The PDK used here is ASAP7 with modified .lib files: the timing, capacitance and power values were changed, while the .lef, .gds and wire RC files are unchanged. All results below are for the modified .lib, and differ from what the original PDK gives.

### config.mk
export PLATFORM = asap7
export DESIGN_NAME = bshift_serial
export DESIGN_NICKNAME = d
export VERILOG_FILES = /design/src/rtl/bshift_serial_pkg.sv /design/src/rtl/bshift_serial_step.sv /design/src/rtl/bshift_serial.sv
export SDC_FILE = /design/constraint.sdc
export NUM_CORES = 1
export LEC_CHECK = 0
export ABC_AREA = 1
export CAP_MARGIN = 20
export CORE_MARGIN = 1
export CORE_UTILIZATION = 35
export CORNER = WC
export DETAILED_ROUTE_END_ITERATION = 8
export DONT_BUFFER_PORTS = 1
export PLACE_DENSITY = 0.53
export SLEW_MARGIN = 5
export SYNTH_ARGS = -nofsm -noshare
export SYNTH_HDL_FRONTEND = slang
export SYNTH_SLANG_ARGS = --single-unit
export WC_NLDM_LIB_FILES = /design/modified/asap7sc7p5t_AO_RVT_SS_nldm_211120.lib /design/modified/asap7sc7p5t_INVBUF_RVT_SS_nldm_220122.lib /design/modified/asap7sc7p5t_OA_RVT_SS_nldm_211120.lib /design/modified/asap7sc7p5t_SIMPLE_RVT_SS_nldm_211120.lib /design/modified/asap7sc7p5t_SEQ_RVT_SS_nldm_220123.lib
### constraint.sdc
# times in ps, capacitances in fF
create_clock -name clock -period 380 [get_ports clock]
set_clock_uncertainty 15 [all_clocks]
set_input_delay 95 -clock clock [delete_from_list [all_inputs] [get_ports clock]]
set_output_delay 95 -clock clock [all_outputs]
set_load 2 [all_outputs]
### src/rtl/bshift_serial_pkg.sv
// Shared constants for the serial shifter: widths, FSM state encoding, fill-bit rule.
// Both builds (1-bit steps, or 4-bit steps with BSHIFT_SERIAL_STEP4_EN) use this package.
package bshift_serial_pkg;

  localparam int DATA_W  = 32;
  localparam int SHAMT_W = 5;
  localparam int BIG_STEP = 4;

  typedef enum logic [1:0] {
    ST_IDLE  = 2'd0,
    ST_SHIFT = 2'd1,
    ST_DONE  = 2'd2
  } state_t;

  // Mode bits match the combinational shifter: lshift=1 -> SLL, else logical=1 -> SRL, else SRA.
  function automatic logic fill_bit(input logic msb, input logic logical);
    return msb & ~logical;
  endfunction

endpackage

### src/rtl/bshift_serial_step.sv
// One iteration of the serial shifter: next data value for a 1- or 4-position step
// in either direction, with the right-shift fill bit replicated into vacated positions.
module bshift_serial_step #(
  parameter int WIDTH = 32
) (
  input  logic [WIDTH-1:0] i_data,
  input  logic             i_lshift,
  input  logic             i_fill,
  input  logic             i_step4,
  output logic [WIDTH-1:0] o_data
);

  logic [WIDTH-1:0] w_sh1;
  logic [WIDTH-1:0] w_sh4;

  assign w_sh1 = i_lshift ? {i_data[WIDTH-2:0], 1'b0}
                          : {i_fill, i_data[WIDTH-1:1]};
  assign w_sh4 = i_lshift ? {i_data[WIDTH-5:0], 4'b0000}
                          : {{4{i_fill}}, i_data[WIDTH-1:4]};

  assign o_data = i_step4 ? w_sh4 : w_sh1;

endmodule

### src/rtl/bshift_serial.sv
// Multi-cycle SLL/SRL/SRA unit with start/busy/done handshake; one bit per clock, or
// four bits per clock while at least four remain when BSHIFT_SERIAL_STEP4_EN is defined.
module bshift_serial
  import bshift_serial_pkg::*;
#(
  parameter int WIDTH = DATA_W,
  parameter int SHW   = SHAMT_W
) (
  input  logic             clock,
  input  logic             reset,
  input  logic             start,
  input  logic             lshift,
  input  logic             logical,
  input  logic [SHW-1:0]   shift,
  input  logic [WIDTH-1:0] in,
  output logic [WIDTH-1:0] out,
  output logic             busy,
  output logic             done
);

  state_t           r_state;
  state_t           w_state_next;
  logic [WIDTH-1:0] r_data;
  logic [WIDTH-1:0] w_data_next;
  logic [SHW-1:0]   r_count;
  logic [SHW-1:0]   w_dec;
  logic             r_lshift;
  logic             r_fill;
  logic             w_accept;
  logic             w_step4;

`ifdef BSHIFT_SERIAL_STEP4_EN
  assign w_step4 = (r_count >= SHW'(BIG_STEP));
`else
  assign w_step4 = 1'b0;
`endif

  assign w_dec = w_step4 ? SHW'(BIG_STEP) : SHW'(1);

  bshift_serial_step #(.WIDTH(WIDTH)) u_step (
    .i_data   (r_data),
    .i_lshift (r_lshift),
    .i_fill   (r_fill),
    .i_step4  (w_step4),
    .o_data   (w_data_next)
  );

  // DONE accepts a new start like IDLE so operations can run back-to-back.
  always_comb begin
    w_state_next = r_state;
    w_accept     = 1'b0;
    busy         = 1'b0;
    done         = 1'b0;
    case (r_state)
      ST_IDLE, ST_DONE: begin
        busy = (r_state == ST_DONE);
        done = (r_state == ST_DONE);
        if (start) begin
          w_accept     = 1'b1;
          w_state_next = (shift == '0) ? ST_DONE : ST_SHIFT;
        end else begin
          w_state_next = ST_IDLE;
        end
      end
      ST_SHIFT: begin
        busy = 1'b1;
        if (r_count == w_dec) begin
          w_state_next = ST_DONE;
        end
      end
      default: w_state_next = ST_IDLE;
    endcase
  end

  always_ff @(posedge clock) begin
    if (reset) begin
      r_state  <= ST_IDLE;
      r_data   <= '0;
      r_count  <= '0;
      r_lshift <= 1'b0;
      r_fill   <= 1'b0;
    end else begin
      r_state <= w_state_next;
      if (w_accept) begin
        r_data   <= in;
        r_count  <= shift;
        r_lshift <= lshift;
        r_fill   <= fill_bit(in[WIDTH-1], logical);
      end else if (r_state == ST_SHIFT) begin
        r_data  <= w_data_next;
        r_count <= r_count - w_dec;
      end
    end
  end

  assign out = r_data;

endmodule

### asap7_excerpts/config.mk
# From asap7/config.mk (excerpt)
# A value set with ?= is a default, which the design's own settings replace.
export DONT_USE_CELLS          = *x1p*_ASAP7* *xp*_ASAP7*
export DONT_USE_CELLS          += SDF* ICG*
export MIN_ROUTING_LAYER       ?= M2
export MIN_CLK_ROUTING_LAYER   ?= M4
export MAX_ROUTING_LAYER       ?= M7
### asap7_excerpts/tech.lef
# From asap7/lef/asap7_tech_1x_201209.lef (excerpt)
LAYER M1
  TYPE ROUTING ;
  DIRECTION VERTICAL ;
  PITCH 0.036 ;
  WIDTH 0.018 ;
END M1
LAYER M2
  TYPE ROUTING ;
  DIRECTION HORIZONTAL ;
  WIDTH 0.018 ;
  PITCH 0.045 0.036 ;
END M2
LAYER M3
  TYPE ROUTING ;
  DIRECTION VERTICAL ;
  PITCH 0.036 ;
  WIDTH 0.018 ;
END M3
LAYER M4
  TYPE ROUTING ;
  DIRECTION HORIZONTAL ;
  PITCH 0.048 ;
  WIDTH 0.024 ;
END M4
LAYER M5
  TYPE ROUTING ;
  DIRECTION VERTICAL ;
  PITCH 0.048 ;
  WIDTH 0.024 ;
END M5
LAYER M6
  TYPE ROUTING ;
  DIRECTION HORIZONTAL ;
  PITCH 0.064 ;
  WIDTH 0.032 ;
END M6
LAYER M7
  TYPE ROUTING ;
  DIRECTION VERTICAL ;
  PITCH 0.064 ;
  WIDTH 0.032 ;
  TYPE ROUTING ;
  DIRECTION VERTICAL ;
END M7
# From asap7/lef/asap7sc7p5t_28_R_1x_220121a.lef (excerpt)
SITE asap7sc7p5t
  CLASS CORE ;
  SIZE 0.054 BY 0.270 ;
END asap7sc7p5t
### asap7_excerpts/setRC.tcl
# From asap7/setRC.tcl (excerpt)
# Resistance in kohm and capacitance in fF, per um of wire. Final timing uses extracted values instead.
set_layer_rc -layer M2 -resistance 4.62311E-02 -capacitance 1.84542E-01
set_layer_rc -layer M3 -resistance 3.63251E-02 -capacitance 1.53955E-01
set_layer_rc -layer M4 -resistance 2.03083E-02 -capacitance 1.89434E-01
set_layer_rc -layer M5 -resistance 1.93005E-02 -capacitance 1.71593E-01
set_layer_rc -layer M6 -resistance 1.18619E-02 -capacitance 1.76146E-01
set_layer_rc -layer M7 -resistance 1.25311E-02 -capacitance 1.47030E-01
set_wire_rc -signal -resistance 3.23151E-02 -capacitance 1.73323E-01
set_wire_rc -clock -resistance 5.13971E-02 -capacitance 1.44549E-01
### asap7_excerpts/modified/cells.lib
/* modified .lib (not the original values) */
/* An excerpt, not the whole library; the values are the modified ones that the flow read. It holds,
   for a selection of cell families, the type with the most instances after synthesis (run 1). It
   also covers part of the worst setup path after layout (run 1). Some of that path's arcs have
   their delay table, with only the index points near the path's slews and loads. The other tables
   are samples, cut to their first index points. All files have the units and conditions of the
   first. Other cells, attributes and tables are omitted. */
/* /design/modified/asap7sc7p5t_AO_RVT_SS_nldm_211120.lib (modified) */
library (asap7sc7p5t_AO_RVT_SS_nldm_211120) {
  delay_model : table_lookup;
  capacitive_load_unit (1,ff);
  leakage_power_unit : "1pW";
  time_unit : "1ps";
  voltage_unit : "1V";
  nom_voltage : 0.63;
  lu_table_template (delay_template_7x7_x1) {
    variable_1 : input_net_transition;
    variable_2 : total_output_net_capacitance;
  }
  cell (AO21x1_ASAP7_75t_R) {
    area : 0.08748;
    leakage_power () {
      value : 1595.57;
    }
    pin (Y) {
      direction : output;
      function : "(A1 * A2) + (B)";
      max_capacitance : 46.08;
      timing () {
        related_pin : "A1";
        timing_sense : positive_unate;
        timing_type : combinational;
        cell_rise (delay_template_7x7_x1) {
          index_1 ("5, 10");
          index_2 ("0.72, 1.44, 2.88");
          values ( \
            "17.6619, 21.4202, 28.3445", \
            "18.5657, 22.3263, 29.2496" \
          );
        }
      }
    }
    pin (A1) {
      direction : input;
      capacitance : 0.545376;
      rise_capacitance : 0.545376;
      fall_capacitance : 0.537484;
    }
    pin (A2) {
      direction : input;
      capacitance : 0.559947;
      rise_capacitance : 0.559695;
      fall_capacitance : 0.559947;
    }
    pin (B) {
      direction : input;
      capacitance : 0.560889;
      rise_capacitance : 0.556861;
      fall_capacitance : 0.560889;
    }
  }
}
/* /design/modified/asap7sc7p5t_INVBUF_RVT_SS_nldm_220122.lib (modified) */
library (asap7sc7p5t_INVBUF_RVT_SS_nldm_211120) {
  lu_table_template (delay_template_7x7_x1) {
    variable_1 : input_net_transition;
    variable_2 : total_output_net_capacitance;
  }
  cell (BUFx2_ASAP7_75t_R) {
    area : 0.0729;
    leakage_power () {
      value : 3036.3;
    }
    pin (Y) {
      direction : output;
      function : "A";
      max_capacitance : 92.16;
      timing () {
        related_pin : "A";
        timing_sense : positive_unate;
        timing_type : combinational;
        cell_rise (delay_template_7x7_x1) {
          index_1 ("5, 10, 20");
          index_2 ("1.44, 2.88, 5.76");
          values ( \
            "19.7698, 24.0609, 31.886", \
            "21.3064, 25.6167, 33.3613", \
            "24.2166, 28.488, 36.3203" \
          );
        }
      }
    }
    pin (A) {
      direction : input;
      capacitance : 0.71923;
      rise_capacitance : 0.71923;
      fall_capacitance : 0.719052;
    }
  }
  cell (INVx1_ASAP7_75t_R) {
    area : 0.04374;
    leakage_power () {
      value : 1159.74;
    }
    pin (Y) {
      direction : output;
      function : "!A";
      max_capacitance : 46.08;
      timing () {
        related_pin : "A";
        timing_sense : negative_unate;
        timing_type : combinational;
        cell_rise (delay_template_7x7_x1) {
          index_1 ("5, 10");
          index_2 ("0.72, 1.44, 2.88");
          values ( \
            "7.84946, 11.5524, 18.8642", \
            "9.24735, 12.9758, 20.296" \
          );
        }
      }
    }
    pin (A) {
      direction : input;
      capacitance : 0.584554;
      rise_capacitance : 0.584554;
      fall_capacitance : 0.583893;
    }
  }
}
/* /design/modified/asap7sc7p5t_OA_RVT_SS_nldm_211120.lib (modified) */
library (asap7sc7p5t_OA_RVT_SS_nldm_211120) {
  lu_table_template (delay_template_7x7_x1) {
    variable_1 : input_net_transition;
    variable_2 : total_output_net_capacitance;
  }
  power_lut_template (power_template_7x7_x1) {
    variable_1 : input_transition_time;
    variable_2 : total_output_net_capacitance;
  }
  cell (OAI21x1_ASAP7_75t_R) {
    area : 0.11664;
    leakage_power () {
      value : 2749.26;
    }
    pin (Y) {
      direction : output;
      function : "(!A1 * !A2) + (!B)";
      max_capacitance : 46.08;
      timing () {
        related_pin : "A1";
        timing_sense : negative_unate;
        timing_type : combinational;
        cell_rise (delay_template_7x7_x1) {
          index_1 ("5, 10, 20");
          index_2 ("0.72, 1.44");
          values ( \
            "9.21838, 12.0709", \
            "10.079, 12.9179", \
            "11.9245, 14.7706" \
          );
        }
      }
      internal_power () {
        related_pin : "B";
        when : "(!A1 * A2)";
        rise_power (power_template_7x7_x1) {
          index_1 ("5, 10, 20");
          index_2 ("0.72, 1.44");
          values ( \
            "0.330598, 0.334734", \
            "0.324721, 0.328849", \
            "0.316796, 0.322356" \
          );
        }
      }
    }
    pin (A1) {
      direction : input;
      capacitance : 0.98711;
      rise_capacitance : 0.98711;
      fall_capacitance : 0.977741;
    }
    pin (A2) {
      direction : input;
      capacitance : 0.839392;
      rise_capacitance : 0.839392;
      fall_capacitance : 0.837599;
    }
    pin (B) {
      direction : input;
      capacitance : 1.12086;
      rise_capacitance : 1.11997;
      fall_capacitance : 1.12086;
    }
  }
}
/* /design/modified/asap7sc7p5t_SIMPLE_RVT_SS_nldm_211120.lib (modified) */
library (asap7sc7p5t_SIMPLE_RVT_SS_nldm_211120) {
  lu_table_template (delay_template_7x7_x1) {
    variable_1 : input_net_transition;
    variable_2 : total_output_net_capacitance;
  }
  power_lut_template (power_template_7x7_x1) {
    variable_1 : input_transition_time;
    variable_2 : total_output_net_capacitance;
  }
  cell (AND2x2_ASAP7_75t_R) {
    area : 0.08748;
    leakage_power () {
      value : 2868.24;
    }
    pin (Y) {
      direction : output;
      function : "(A * B)";
      max_capacitance : 92.16;
      internal_power () {
        related_pin : "B";
        rise_power (power_template_7x7_x1) {
          index_1 ("5, 10");
          index_2 ("1.44, 2.88");
          values ( \
            "0.161064, 0.168082", \
            "0.159094, 0.165647" \
          );
        }
      }
    }
    pin (A) {
      direction : input;
      capacitance : 0.528045;
      rise_capacitance : 0.528045;
      fall_capacitance : 0.515842;
    }
    pin (B) {
      direction : input;
      capacitance : 0.578658;
      rise_capacitance : 0.578068;
      fall_capacitance : 0.578658;
    }
  }
  cell (AND2x6_ASAP7_75t_R) {
    area : 0.17496;
    pin (Y) {
      direction : output;
      function : "(A * B)";
      max_capacitance : 368.64;
      timing () {
        related_pin : "A";
        timing_sense : positive_unate;
        timing_type : combinational;
        cell_fall (delay_template_7x7_x1) {
          index_1 ("40, 80, 160");
          index_2 ("23.04, 46.08");
          values ( \
            "32.4979, 42.012", \
            "39.0147, 48.5702", \
            "48.753, 58.4183" \
          );
        }
      }
    }
    pin (A) {
      direction : input;
      capacitance : 1.12347;
      rise_capacitance : 1.12347;
      fall_capacitance : 1.10101;
    }
    pin (B) {
      direction : input;
      capacitance : 1.07916;
      rise_capacitance : 1.07916;
      fall_capacitance : 1.07891;
    }
  }
  cell (NAND2x1_ASAP7_75t_R) {
    area : 0.08748;
    leakage_power () {
      value : 1754.23;
    }
    pin (Y) {
      direction : output;
      function : "(!A) + (!B)";
      max_capacitance : 46.08;
      timing () {
        related_pin : "A";
        timing_sense : negative_unate;
        timing_type : combinational;
        cell_rise (delay_template_7x7_x1) {
          index_1 ("5, 10, 20");
          index_2 ("0.72, 1.44, 2.88");
          values ( \
            "14.3414, 18.8888, 27.7922", \
            "15.9167, 20.5032, 29.4434", \
            "19.3061, 23.8648, 32.8053" \
          );
        }
      }
    }
    pin (A) {
      direction : input;
      capacitance : 0.878654;
      rise_capacitance : 0.878654;
      fall_capacitance : 0.847799;
    }
    pin (B) {
      direction : input;
      capacitance : 0.878222;
      rise_capacitance : 0.878134;
      fall_capacitance : 0.878222;
    }
  }
  cell (NOR2x1_ASAP7_75t_R) {
    area : 0.08748;
    leakage_power () {
      value : 2123.47;
    }
    pin (Y) {
      direction : output;
      function : "(!A * !B)";
      max_capacitance : 46.08;
      timing () {
        related_pin : "A";
        timing_sense : negative_unate;
        timing_type : combinational;
        cell_rise (delay_template_7x7_x1) {
          index_1 ("5, 10, 20");
          index_2 ("0.72, 1.44");
          values ( \
            "10.1796, 13.5742", \
            "11.3711, 14.7908", \
            "13.4336, 16.8789" \
          );
        }
      }
    }
    pin (A) {
      direction : input;
      capacitance : 1.29748;
      rise_capacitance : 1.26007;
      fall_capacitance : 1.29748;
    }
    pin (B) {
      direction : input;
      capacitance : 1.3188;
      rise_capacitance : 1.3188;
      fall_capacitance : 1.31642;
    }
  }
  cell (OR2x2_ASAP7_75t_R) {
    area : 0.08748;
    leakage_power () {
      value : 2081.09;
    }
    pin (Y) {
      direction : output;
      function : "(A) + (B)";
      max_capacitance : 92.16;
      timing () {
        related_pin : "A";
        timing_sense : positive_unate;
        timing_type : combinational;
        cell_fall (delay_template_7x7_x1) {
          index_1 ("10, 20, 40, 80");
          index_2 ("1.44, 2.88");
          values ( \
            "31.7011, 36.2069", \
            "33.8941, 38.3983", \
            "38.0837, 42.5592", \
            "44.8094, 49.5303" \
          );
        }
      }
    }
    pin (A) {
      direction : input;
      capacitance : 0.596023;
      rise_capacitance : 0.58545;
      fall_capacitance : 0.596023;
    }
    pin (B) {
      direction : input;
      capacitance : 0.613394;
      rise_capacitance : 0.613394;
      fall_capacitance : 0.612127;
    }
  }
  cell (XOR2x2_ASAP7_75t_R) {
    area : 0.16038;
    leakage_power () {
      value : 3423.19;
    }
    pin (Y) {
      direction : output;
      function : "(A * !B) + (!A * B)";
      max_capacitance : 92.16;
      timing () {
        related_pin : "A";
        timing_sense : positive_unate;
        timing_type : combinational;
        when : "!B";
        cell_rise (delay_template_7x7_x1) {
          index_1 ("5, 10");
          index_2 ("1.44, 2.88, 5.76");
          values ( \
            "20.0859, 23.7985, 30.1952", \
            "20.9716, 24.6762, 31.0684" \
          );
        }
      }
    }
    pin (A) {
      direction : input;
      capacitance : 0.872673;
      rise_capacitance : 0.807012;
      fall_capacitance : 0.872673;
    }
    pin (B) {
      direction : input;
      capacitance : 0.928191;
      rise_capacitance : 0.928191;
      fall_capacitance : 0.919947;
    }
  }
}
/* /design/modified/asap7sc7p5t_SEQ_RVT_SS_nldm_220123.lib (modified) */
library (asap7sc7p5t_SEQ_RVT_SS_nldm_220123) {
  lu_table_template (delay_template_7x7) {
    variable_1 : input_net_transition;
    variable_2 : total_output_net_capacitance;
  }
  power_lut_template (passive_power_template_7x1) {
    variable_1 : input_transition_time;
  }
  cell (DFFHQNx1_ASAP7_75t_R) {
    area : 0.2916;
    leakage_power () {
      value : 5540.9;
    }
    pin (QN) {
      direction : output;
      function : "IQN";
      max_capacitance : 46.08;
    }
    pin (CLK) {
      direction : input;
      capacitance : 0.535966;
      rise_capacitance : 0.53588;
      fall_capacitance : 0.535966;
      internal_power () {
        when : "(!D * !QN)";
        fall_power (passive_power_template_7x1) {
          index_1 ("5, 10, 20");
          values ( \
            "0.397146, 0.395295, 0.39169" \
          );
        }
      }
    }
    pin (D) {
      direction : input;
      capacitance : 0.629671;
      rise_capacitance : 0.629671;
      fall_capacitance : 0.622388;
    }
    ff (IQN,IQNN) {
      clocked_on : "CLK";
      next_state : "!D";
    }
  }
  cell (DFFHQNx2_ASAP7_75t_R) {
    area : 0.30618;
    pin (QN) {
      direction : output;
      function : "IQN";
      max_capacitance : 92.16;
      timing () {
        related_pin : "CLK";
        timing_sense : non_unate;
        timing_type : rising_edge;
        cell_fall (delay_template_7x7) {
          index_1 ("20, 40");
          index_2 ("2.88, 5.76, 11.52");
          values ( \
            "92.2689, 105.579, 124.592", \
            "98.478, 111.784, 130.802" \
          );
        }
      }
    }
    pin (CLK) {
      direction : input;
      capacitance : 0.537804;
      rise_capacitance : 0.537804;
      fall_capacitance : 0.535919;
    }
    pin (D) {
      direction : input;
      capacitance : 0.630096;
      rise_capacitance : 0.630096;
      fall_capacitance : 0.622876;
    }
    ff (IQN,IQNN) {
      clocked_on : "CLK";
      next_state : "!D";
    }
  }
}
The following results are with the modified .lib, not the original.
# --- Use of the excerpt's cells after synthesis (run 1) ---
synth_cells_by_type:
  columns: ["cell", "count", "area_um2"]
  rows:
  - ["AND2x2", 122, 10.673]
  - ["OAI21x1", 66, 7.698]
  - ["INVx1", 46, 2.012]
  - ["DFFHQNx1", 41, 11.956]
  - ["AO21x1", 41, 3.587]
  - ["BUFx2", 9, 0.656]
  - ["NOR2x1", 6, 0.525]
  - ["NAND2x1", 4, 0.350]
  - ["XOR2x2", 1, 0.160]
  - ["OR2x2", 1, 0.087]
  - ["types not in the excerpt (14)", 71, 6.576]
  - ["all cells", 408, 44.279]

# --- Slew, load and delay along the final worst setup path (run 1) ---
# Loads are pin plus wire capacitance. Wire resistance can move a delay away from a plain table lookup.
layout_path_start:
  path_kind: "reg-to-output"
  launch_clk_at_ps: 69.2
layout_arcs:
  columns: ["cell", "arc", "edges", "input_wire_delay_ps", "input_slew_ps", "output_load_fF", "arc_delay_ps", "out_arrival_ps"]
  rows:
  - ["DFFHQNx2", "CLK -> QN", "rise -> fall", 0.0, 33.0, 7.04, 113.6, 182.7]
  - ["AND2x6", "A -> Y", "fall -> fall", 0.7, 65.1, 28.11, 36.2, 219.6]
  - ["OR2x2", "A -> Y", "fall -> fall", 1.8, 32.1, 2.21, 38.8, 260.1]
layout_path_end:
  t_arrival_ps: 260.3
  required_ps: 270.0
  slack_ps: 9.7

The following results are with the modified .lib, not the original.
==> metrics.md, run 1 <==
| Metric | Value |
|---|---|
| Status | completed |
| Unrepaired setup endpoints after global routing | no |
| Data arrival time of the critical path | 260 ps |
| Worst Tran Pin Value | 155 ps |
| First-pass GRT wire length | 1480 µm |
| Netlist Area Pre-Place | 44.3 µm² |
| M3 WL post-DR | 401 µm |
| Max cap viols | 0 |
| Die Y-Extent | 13.2 µm |
| Worst-skew pair later-pin latency | 70 ps |
| Worst slack after detailed placement | 65.8 ps |
| Most instantiated flip-flop cell in the synthesis netlist | DFFHQNx1_ASAP7_75t_R |
| Post-synthesis share of cell area spent on full adders, half adders and majority gates | 0 |
| DRC viols | 0 |
| Startpoint Class | flop |
| Yosys warning count | 1 |
| R2R Path Start | r_state[0]$_SDFFE_PP0P_ |
| Post-synth top cells | AND2x2_ASAP7_75t_R (122), OAI21x1_ASAP7_75t_R (66), INVx1_ASAP7_75t_R (46) |
| Critical path destination | busy |
| Worst hold slack | 3.87 ps |
| Share of synthesized registers carrying an async set or reset | 0 |
| HPWL Detailed | 679 µm |
| Leakage power summed over all cells | 846 nW |
| R2R cell count | 6 |
| Leading area contributor after synthesis | DFFHQNx1_ASAP7_75t_R |
| Number of clock sinks | 41 |
| Total Wirelength | 930 µm |
| Crit Reg-Reg Endpoint | r_count[0]$_SDFFE_PP0P_ |
| Cell row count | 41 |
| Vias per cell | 6.16 |
| Xor and xnor fraction of the mapped netlist area | 0.00362 |
| M4 layer wire length in the routed design | 96 µm |
| First-pass detailed-route iteration total | 2 |
| Area growth syn-to-layout | 4.38% |
| Number of storage elements in the synthesis netlist | 41 |
| Fmax | 2700 MHz |
| Path class of the lowest-slack min-delay path | primary input to flop |
| Main combinational cell family by area after synthesis | compound AO/OA/AOI/OAI gates |
| Number of top-level pins | 76 |
| Final count of pins violating max slew | 0 |
| Post-route fraction of the period consumed by the critical path | 0.975 |
| Number of H-tree levels | 2 |
| Core area | 124 µm² |
| CTS tree | built |
| Antenna Violating Nets Remaining | 0 |
| Number of antenna repair diodes | 0 |
| Sequential-to-total area share from yosys stat | 0.270 |
| TNS Setup | 0 ps |
| Final cell utilization of the core | 0.374 |
| Overall overflow remaining after global route | 0 |
| Maximum clock path buffer count | 2 |
| Final Hold Viols | 0 |
| Clock-pin slew of the registers on the worst-case setup and hold paths | 34 ps |
| Critical path class | flop to primary output |
| Setup-failing EPs final | 0 |
| Gate count after technology mapping | 408 |
| Post-synthesis simple-gate area fraction | 0.292 |
| Fraction of layout cells with a size suffix above 1 | 0.458 |
| Count of nets after finishing | 443 |
| Most frequent cell after synthesis | AND2x2_ASAP7_75t_R |
| Largest net degree at the start of global routing | 34 |
| Total global routing track utilization | 0.0663 |
| Routed length on M2 | 391 µm |
| Compound-gate portion of the synthesized area | 0.295 |
| Overall Power | 310 µW |
| Max FO, Critical Path | 32 |
| Area enclosed by the die boundary | 175 µm² |
| Category of the worst setup path capture point | primary output |
| Maximum resistive drop on vdd | 2830 µV |
| Clock period minus worst slack | 370 ps |
| Post-DR wirelength/cell | 1.92 µm |
| Count of buffers from port buffering | 0 |
| Req. time, crit path | 270 ps |
| Floorplan die width | 13.2 µm |
| Via total after detailed routing | 2,982 |
| Vias in the first global route | 2,821 |
| Slew margin rel. | 0.514 |
| Initial core utilization | 0.358 |
| FF-to-FF setup slack | 47 ps |
| Initial drt markers | 32 |
| Most area-consuming cells after synthesis | DFFHQNx1_ASAP7_75t_R (27%), AND2x2_ASAP7_75t_R (24%), OAI21x1_ASAP7_75t_R (17%), AO21x1_ASAP7_75t_R (8.1%), INVx1_ASAP7_75t_R (4.5%) |
| Startpoint of the most critical setup path | r_state[1]$_SDFFE_PP0P_ |
| Worst setup slack after layout | 9.67 ps |
| CTS Buf Count | 5 |
| Placer's final routability congestion estimate | 0.525 |
| Pwr dens | 6700 nW/µm² |
| Synthesized netlist net count | 450 |
| Number of library cell types mapped by synthesis | 24 |
| Top cell type's share of synthesized area | 0.270 |
| Synth Area per Inst | 0.109 µm² |
| Root buffer cell | BUFx4_ASAP7_75t_R |
==> flip-flops by register name (all words and copies together), names as in the netlist <==
| name | cells |
|---|---|
| out | 32 |
| r_count | 5 |
| r_fill | 1 |
| r_lshift | 1 |
| r_state | 2 |
==> power breakdown <==
| group | total [mW] | switching (mW) | internal (mW) |
|---|---|---|---|
| registers | 0.113 | 0.00959 | 0.103 |
| logic | 0.128 | 0.0632 | 0.0643 |
| clock network | 0.0689 | 0.0400 | 0.0288 |
| total | 0.310 | 0.113 | 0.196 |
==> timing repair <==
action | CTS | global route
setup buffers | 1 | 0
hold buffers | 1 | 0
hold endpoints to repair | 3 | 0
gates resized for setup | 1 | 1
setup endpoints to repair | 1 | 1
==> per-layer routing <==
layer | part of all wire | up-vias | track usage
M7 | 0 | - | 0
M6 | 0 | 0 | 0
M5 | 0.044 | 0 | 0.0191
M4 | 0.10 | 46 | 0.0324
M3 | 0.43 | 156 | 0.123
M2 | 0.42 | 1535 | 0.152
M1 | - | 1245 | -
==> cell families (layout without fill, tap and decap cells) <==
| family | count (synthesis) | after routing |
|---|---|---|
| AOI/OAI and AO/OA | 123 | 123 |
| DFF | 41 | 41 |
| buffers and inverters | 98 | 92 |
| xor gates and xnor gates | 1 | 1 |
| and+or+nand+nor | 145 | 145 |
==> area by class of cell <==
class	instances	area [µm²]
fillers	645	77.5
multi-input cells	269	26.2
flip-flops and latches	41	12.0
inverters	75	3.75
well taps	82	2.39
repair buffers	9	0.948
clock buffers	7	0.919
clock inverters	1	0.0437
==> critical path: stages, from the launching register on <==
cell and delay (ps):
DFFHQNx2_ASAP7_75t_R 114, AND2x6_ASAP7_75t_R 36, OR2x2_ASAP7_75t_R 39
==> worst min path at each step <==
stage / slack [ps] / startpoint / cells after the start / to
final: 4 / shift[3] / 2 / r_count[3]$_SDFFE_PP0P_
after global routing: 0.4 / logical / 2 / r_fill$_SDFFE_PP0P_
after CTS: 1 / shift[3] / 2 / r_count[3]$_SDFFE_PP0P_
after detailed placement: 64 / r_count[4]$_SDFFE_PP0P_ / 2 / r_count[4]$_SDFFE_PP0P_
after global placement: 65 / r_fill$_SDFFE_PP0P_ / 2 / r_fill$_SDFFE_PP0P_
after floorplan: 61 / r_count[4]$_SDFFE_PP0P_ / 2 / r_count[4]$_SDFFE_PP0P_
==> through the flow <==
| stage | cell area (µm²) | std cells |
|---|---|---|
| finish | 46.2 | 484 |
| detailed placement | 45.1 | 474 |
| CTS | 46.2 | 484 |
| global placement | 45.1 | 474 |
| floorplan | 44.3 | 408 |
| global route | 46.2 | 484 |
==> cells in the final DEF, fill, tap and decap left out, types with 2 or more instances in the layout <==
cell type and instances:
INVx3_ASAP7_75t_R 2, BUFx10_ASAP7_75t_R 2, DFFHQNx1_ASAP7_75t_R 39, OA21x2_ASAP7_75t_R 9
DFFHQNx2_ASAP7_75t_R 2, AOI21x1_ASAP7_75t_R 6, NAND2x1_ASAP7_75t_R 4, AND3x1_ASAP7_75t_R 7
NOR2x1_ASAP7_75t_R 6, AND2x2_ASAP7_75t_R 122, INVx2_ASAP7_75t_R 28, AO21x1_ASAP7_75t_R 41
BUFx4_ASAP7_75t_R 5, BUFx3_ASAP7_75t_R 2, BUFx6f_ASAP7_75t_R 3, INVx1_ASAP7_75t_R 46
BUFx2_ASAP7_75t_R 3, OAI21x1_ASAP7_75t_R 66
Note: power is estimated with default switching activity, not from simulation.
==> inputs of run 2 (changes only) <==
--- a/config.mk
+++ b/config.mk
@@ -5,14 +5,15 @@
 export SDC_FILE = /design/constraint.sdc
 export NUM_CORES = 1
 export LEC_CHECK = 0
-export ABC_AREA = 1
 export CAP_MARGIN = 20
 export CORE_MARGIN = 1
 export CORE_UTILIZATION = 35
 export CORNER = WC
+export CTS_BUF_LIST = BUFx8_ASAP7_75t_R
 export DETAILED_ROUTE_END_ITERATION = 8
 export DONT_BUFFER_PORTS = 1
 export PLACE_DENSITY = 0.53
+export SETUP_SLACK_MARGIN = 20.0
 export SLEW_MARGIN = 5
 export SYNTH_ARGS = -nofsm -noshare
 export SYNTH_HDL_FRONTEND = slang
The following results are with the modified .lib, not the original.
==> metrics.md, run 2 <==
| Metric | Value |
|---|---|
| Status | completed |
| Maximum clock path buffer count | 2 |
| Number of H-tree levels | 2 |
| Worst hold slack | 10.1 ps |
| Critical path class | flop to primary output |
| CTS tree | built |
| Synth Area per Inst | 0.121 µm² |
| Post-route fraction of the period consumed by the critical path | 0.908 |
| Count of nets after finishing | 332 |
| Count of buffers from port buffering | 0 |
| Slew margin rel. | 0.417 |
| Placer's final routability congestion estimate | 0.516 |
| Yosys warning count | 1 |
| Req. time, crit path | 270 ps |
| Number of storage elements in the synthesis netlist | 41 |
| Path class of the lowest-slack min-delay path | primary input to flop |
| HPWL Detailed | 541 µm |
| Number of clock sinks | 41 |
| Register area | 12.0 µm² |
| Vias per cell | 7.06 |
| Unrepaired setup endpoints after global routing | no |
| First-pass GRT wire length | 1220 µm |
| First-pass detailed-route iteration total | 4 |
| Design area | 37.7 µm² |
| Clock period minus worst slack | 345 ps |
| Maximum resistive drop on vdd | 2430 µV |
| Max FO, Critical Path | 32 |
| Data arrival time of the critical path | 235 ps |
| Sequential-to-total area share from yosys stat | 0.327 |
| Total Wirelength | 807 µm |
| Initial drt markers | 54 |
| Commonest cells after routing, fill and taps aside | NAND2x1_ASAP7_75t_R (63), OA211x2_ASAP7_75t_R (63), DFFHQNx1_ASAP7_75t_R (40), INVx1_ASAP7_75t_R (38), OA21x2_ASAP7_75t_R (36) |
| Share of synthesized registers carrying an async set or reset | 0 |
| Cell row count | 37 |
| Number of antenna repair diodes | 0 |
| Pwr dens | 7370 nW/µm² |
| Root buffer cell | BUFx8_ASAP7_75t_R |
| Most area-consuming cells after synthesis | DFFHQNx1_ASAP7_75t_R (33%), OA211x2_ASAP7_75t_R (20%), NAND2x1_ASAP7_75t_R (15%), OA21x2_ASAP7_75t_R (10%), INVx1_ASAP7_75t_R (4.5%) |
| Multi-input logic area | 20.2 µm² |
| Vias in the first global route | 2,371 |
| Largest net degree at the start of global routing | 57 |
| Final count of pins violating max slew | 0 |
| Leading area contributor after synthesis | DFFHQNx1_ASAP7_75t_R |
| Max cap viols | 0 |
| Leakage power summed over all cells | 659 nW |
| Top cell type's share of synthesized area | 0.327 |
| Startpoint Class | flop |
| Worst-skew pair later-pin latency | 59 ps |
| Floorplan die width | 12.2 µm |
| Number of top-level pins | 76 |
| Die Y-Extent | 12.2 µm |
| Post-DR wirelength/cell | 2.21 µm |
| Netlist Area Pre-Place | 36.6 µm² |
| Gate count after technology mapping | 303 |
| Setup-failing EPs final | 0 |
| Clock-pin slew of the registers on the worst-case setup and hold paths | 22 ps |
| Fraction of layout cells with a size suffix above 1 | 0.436 |
| Fmax | 2900 MHz |
| Area growth syn-to-layout | 3.15% |
| DRC viols | 0 |
| Initial core utilization | 0.361 |
| Total global routing track utilization | 0.0662 |
| Overall overflow remaining after global route | 0 |
| Final Hold Viols | 0 |
| Total placed instance area | 36.4 µm² |
| Synthesized netlist net count | 345 |
| Number of library cell types mapped by synthesis | 25 |
| Fill cell count | 539 |
| CTS Buf Count | 5 |
| Area enclosed by the die boundary | 149 µm² |
| Count of hold buffers inserted by post-cts repair | 0 |
| Post-synth top cells | NAND2x1_ASAP7_75t_R (63), OA211x2_ASAP7_75t_R (63), DFFHQNx1_ASAP7_75t_R (41) |
| TNS Setup | 0 ps |
| Most instantiated flip-flop cell in the synthesis netlist | DFFHQNx1_ASAP7_75t_R |
| Antenna Violating Nets Remaining | 0 |
| Worst Tran Pin Value | 187 ps |
| Category of the worst setup path capture point | primary output |
| Via total after detailed routing | 2,578 |
| Max reg flops | 32 |
| Core area | 101 µm² |
==> run 2: cell types whose count changed in the layout (fill, tap and decap cells not counted), moves of 4 or more <==
| cell | previous run | this run |
|---|---|---|
| AND2x2_ASAP7_75t_R | 122 | 2 |
| OAI21x1_ASAP7_75t_R | 66 | 0 |
| OA211x2_ASAP7_75t_R | 0 | 63 |
| NAND2x1_ASAP7_75t_R | 4 | 63 |
| AO21x1_ASAP7_75t_R | 41 | 2 |
| OA21x2_ASAP7_75t_R | 9 | 36 |
| INVx2_ASAP7_75t_R | 28 | 2 |
| INVx1_ASAP7_75t_R | 46 | 38 |
| AOI21x1_ASAP7_75t_R | 6 | 0 |
| BUFx4_ASAP7_75t_R | 5 | 0 |
| BUFx8_ASAP7_75t_R | 0 | 5 |
| AO32x1_ASAP7_75t_R | 0 | 4 |
==> run 2: final timing paths <==
kind	start	endpoint	slack (ps)	cells past startpoint
min	reset	r_state[0]$_SDFFE_PP0P_	10	1
min reg2reg	r_fill$_SDFFE_PP0P_	r_fill$_SDFFE_PP0P_	70	2
max	r_state[0]$_SDFFE_PP0P_	busy	35	3
max reg2reg	r_state[0]$_SDFFE_PP0P_	out[4]$_SDFFE_PP0P_	61	6
==> run 2: cell families after synthesis <==
group | share of synthesized area
xor+xnor | 0.00438
buf+inv | 0.123
simple gates | 0.206
compound gates | 0.340
flops | 0.327
==> run 2: worst max-delay path, stage by stage, from the launching register on <==
cell                  delay, ps
DFFHQNx1_ASAP7_75t_R         84
INVx3_ASAP7_75t_R            28
AND2x4_ASAP7_75t_R           28
OR2x2_ASAP7_75t_R            35
==> run 2: per-layer routing <==
layer  routed length (µm)  share of wire  global-route usage  vias to the layer above
M7                      0              0                   0                        -
M6                      0              0                   0                        0
M5                     60          0.074              0.0373                        0
M4                    100           0.12              0.0406                       44
M3                    339           0.42               0.110                      145
M2                    307           0.38               0.142                     1373
M1                      -              -                   -                     1016
==> run 2: area by class of cell <==
cell class | count | share of cell area
Clock inverter | 3 | 0.00502
Tap cell | 74 | 0.0572
Sequential cell | 41 | 0.317
Inverter | 40 | 0.0479
Timing Repair Buffer | 7 | 0.0147
Multi-Input combinational cell | 195 | 0.535
Clock buffer | 5 | 0.0232
==> run 2: repair_timing <==
action | CTS | global route
setup endpoints to repair | 1 | 0
gates resized for setup | 2 | 0
setup buffers | 3 | 0
endpoints found under the hold margin | 0 | 0
==> run 2: stage by stage <==
stage	worst slack (ps)	util	std cells	total power, mW
after global routing	24.6	0.372	365	0.289
after CTS	32.8	0.372	365	0.282
final	35.1	0.372	365	0.278
after global placement	61.3	0.359	354	0.209
after floorplan	67.7	-	303	0.206
after detailed placement	60.3	0.359	354	0.209
==> run 2: power by group <==
group          internal (mW)  switching [mW]
clock                 0.0298          0.0424
sequential             0.103          0.0115
combinational         0.0492          0.0412
==> inputs of run 3 (changes only) <==
--- a/config.mk
+++ b/config.mk
@@ -13,7 +13,8 @@
 export DETAILED_ROUTE_END_ITERATION = 8
 export DONT_BUFFER_PORTS = 1
 export PLACE_DENSITY = 0.53
-export SETUP_SLACK_MARGIN = 20.0
+export REMOVE_ABC_BUFFERS = 1
+export SETUP_SLACK_MARGIN = 40.0
 export SLEW_MARGIN = 5
 export SYNTH_ARGS = -nofsm -noshare
 export SYNTH_HDL_FRONTEND = slang
The following results are with the modified .lib, not the original.
==> metrics.md, run 3 (synthesis gave the netlist of run 2 again) <==
| Metric | Value |
|---|---|
| Total Wirelength | 801 µm |
| Crit path depth | 3 |
| Initial drt markers | 69 |
| Antenna Violating Nets Remaining | 0 |
| Fill cell count | 519 |
| Largest net degree at the start of global routing | 57 |
| CTS tree | built |
| Crit path buf inv count | 1 |
| Cell-by-cell listing of the critical path | INVx3 -> NOR2x2 -> OR2x2 |
| Count of hold buffers inserted by post-cts repair | 0 |
| Worst Hold Depth | 1 |
| Count of buffers from port buffering | 0 |
| Slowest Stage Delay on Critical Path | 84 ps |
| Core area | 101 µm² |
| Placer's final routability congestion estimate | 0.505 |
| Cell family with the largest share of critical-path delay | flip-flops |
| Fmax | 3010 MHz |
| Area growth syn-to-layout | 4.14% |
| Number of top-level pins | 76 |
| CTS Buf Count | 5 |
| Unrepaired setup endpoints after global routing | no |
| First-pass detailed-route iteration total | 4 |
| Setup-failing EPs final | 0 |
| Post-DR wirelength/cell | 2.16 µm |
| Overall overflow remaining after global route | 0 |
| R2R cell count | 6 |
| Design area | 38.1 µm² |
| Number of clock sinks | 41 |
| Initial core utilization | 0.361 |
| Startpoint Class | flop |
| Final count of pins violating max slew | 0 |
| Post-route fraction of the period consumed by the critical path | 0.875 |
| Root buffer cell | BUFx8_ASAP7_75t_R |
| First-pass GRT wire length | 1210 µm |
| Max FO, Critical Path | 6 |
| Final Hold Viols | 0 |
| Final cell utilization of the core | 0.376 |
| Maximum clock path buffer count | 2 |
| Maximum resistive drop on vdd | 2090 µV |
| Vias in the first global route | 2,361 |
| Slowest cell on the critical path | DFFHQNx1_ASAP7_75t_R |
| Number of H-tree levels | 2 |
| Fraction of layout cells with a size suffix above 1 | 0.446 |
| Total global routing track utilization | 0.0632 |
| DRC viols | 0 |
| Number of antenna repair diodes | 0 |
| Leakage power summed over all cells | 670 nW |
| Max reg flops | 32 |
| Vias per cell | 7.07 |
| Via total after detailed routing | 2,617 |
| Area enclosed by the die boundary | 149 µm² |
| Floorplan die width | 12.2 µm |
| Slew margin rel. | 0.351 |
| Pwr dens | 7290 nW/µm² |
| Max cap viols | 0 |
| Worst-skew pair later-pin latency | 57 ps |
| Path class of the lowest-slack min-delay path | primary input to flop |
| Req. time, crit path | 270 ps |
| HPWL Detailed | 555 µm |
| Data arrival time of the critical path | 222 ps |
| Worst Tran Pin Value | 208 ps |
| Commonest cells after routing, fill and taps aside | NAND2x1_ASAP7_75t_R (63), OA211x2_ASAP7_75t_R (63), DFFHQNx1_ASAP7_75t_R (40), INVx1_ASAP7_75t_R (39), OA21x2_ASAP7_75t_R (36) |
| Overall Power | 278 µW |
| Clock period minus worst slack | 332 ps |
| Status | completed |
| Clock-pin slew of the registers on the worst-case setup and hold paths | 22 ps |
| Die Y-Extent | 12.2 µm |
| Total placed instance area | 36.5 µm² |
| Cell row count | 37 |
| Category of the worst setup path capture point | primary output |
| Critical path class | flop to primary output |
| Count of nets after finishing | 337 |
run 3: cell type report:
cell class | count | area, µm² | area share
clock inverters | 3 | 0.190 | 0.00497
multi-input cells | 195 | 20.2 | 0.530
flip-flops and latches | 41 | 12.0 | 0.314
clock buffers | 5 | 0.875 | 0.0230
well taps | 74 | 2.16 | 0.0566
inverters | 40 | 1.81 | 0.0474
repair buffers | 12 | 0.919 | 0.0241
run 3: path summary, 6_finish.rpt:
| check | start | end | slack, ps |
|---|---|---|---|
| min | reset | r_fill$_SDFFE_PP0P_ | 11 |
| min reg2reg | r_fill$_SDFFE_PP0P_ | r_fill$_SDFFE_PP0P_ | 67 |
| max | r_state[0]$_SDFFE_PP0P_ | busy | 48 |
| max reg2reg | r_state[0]$_SDFFE_PP0P_ | out[6]$_SDFFE_PP0P_ | 64 |
run 3: report_power, final:
group / switching (mW) / internal, mW
sequential: 0.0116 / 0.103
combinational: 0.0416 / 0.0498
clock: 0.0409 / 0.0300
total: 0.0941 / 0.183
run 3: per-layer routing:
layer	part of all wire	wire length, µm	track usage
M4	0.14	116	0.0404
M7	0	0	0
M2	0.39	310	0.140
M6	0	0	0
M3	0.40	324	0.107
M5	0.062	50	0.0265
run 3: stage by stage:
stage | setup TNS [ps] | hold WS, ps | setup WS, ps | instances
global placement | 0 | 65.6 | 69.8 | 356
floorplan | -2.28 | 63.9 | -2.28 | 276
CTS | 0 | 10.6 | 40.6 | 367
detailed placement | 0 | 66.1 | 66.1 | 356
global route | 0 | 9.50 | 41.6 | 370
finish | 0 | 11.4 | 47.7 | 370
run 3: what timing repair did:
item | in CTS | in global routing
gates cloned | 0 | 0
setup endpoints to repair | 1 | 1
setup buffers | 3 | 3
resized for setup | 2 | 0
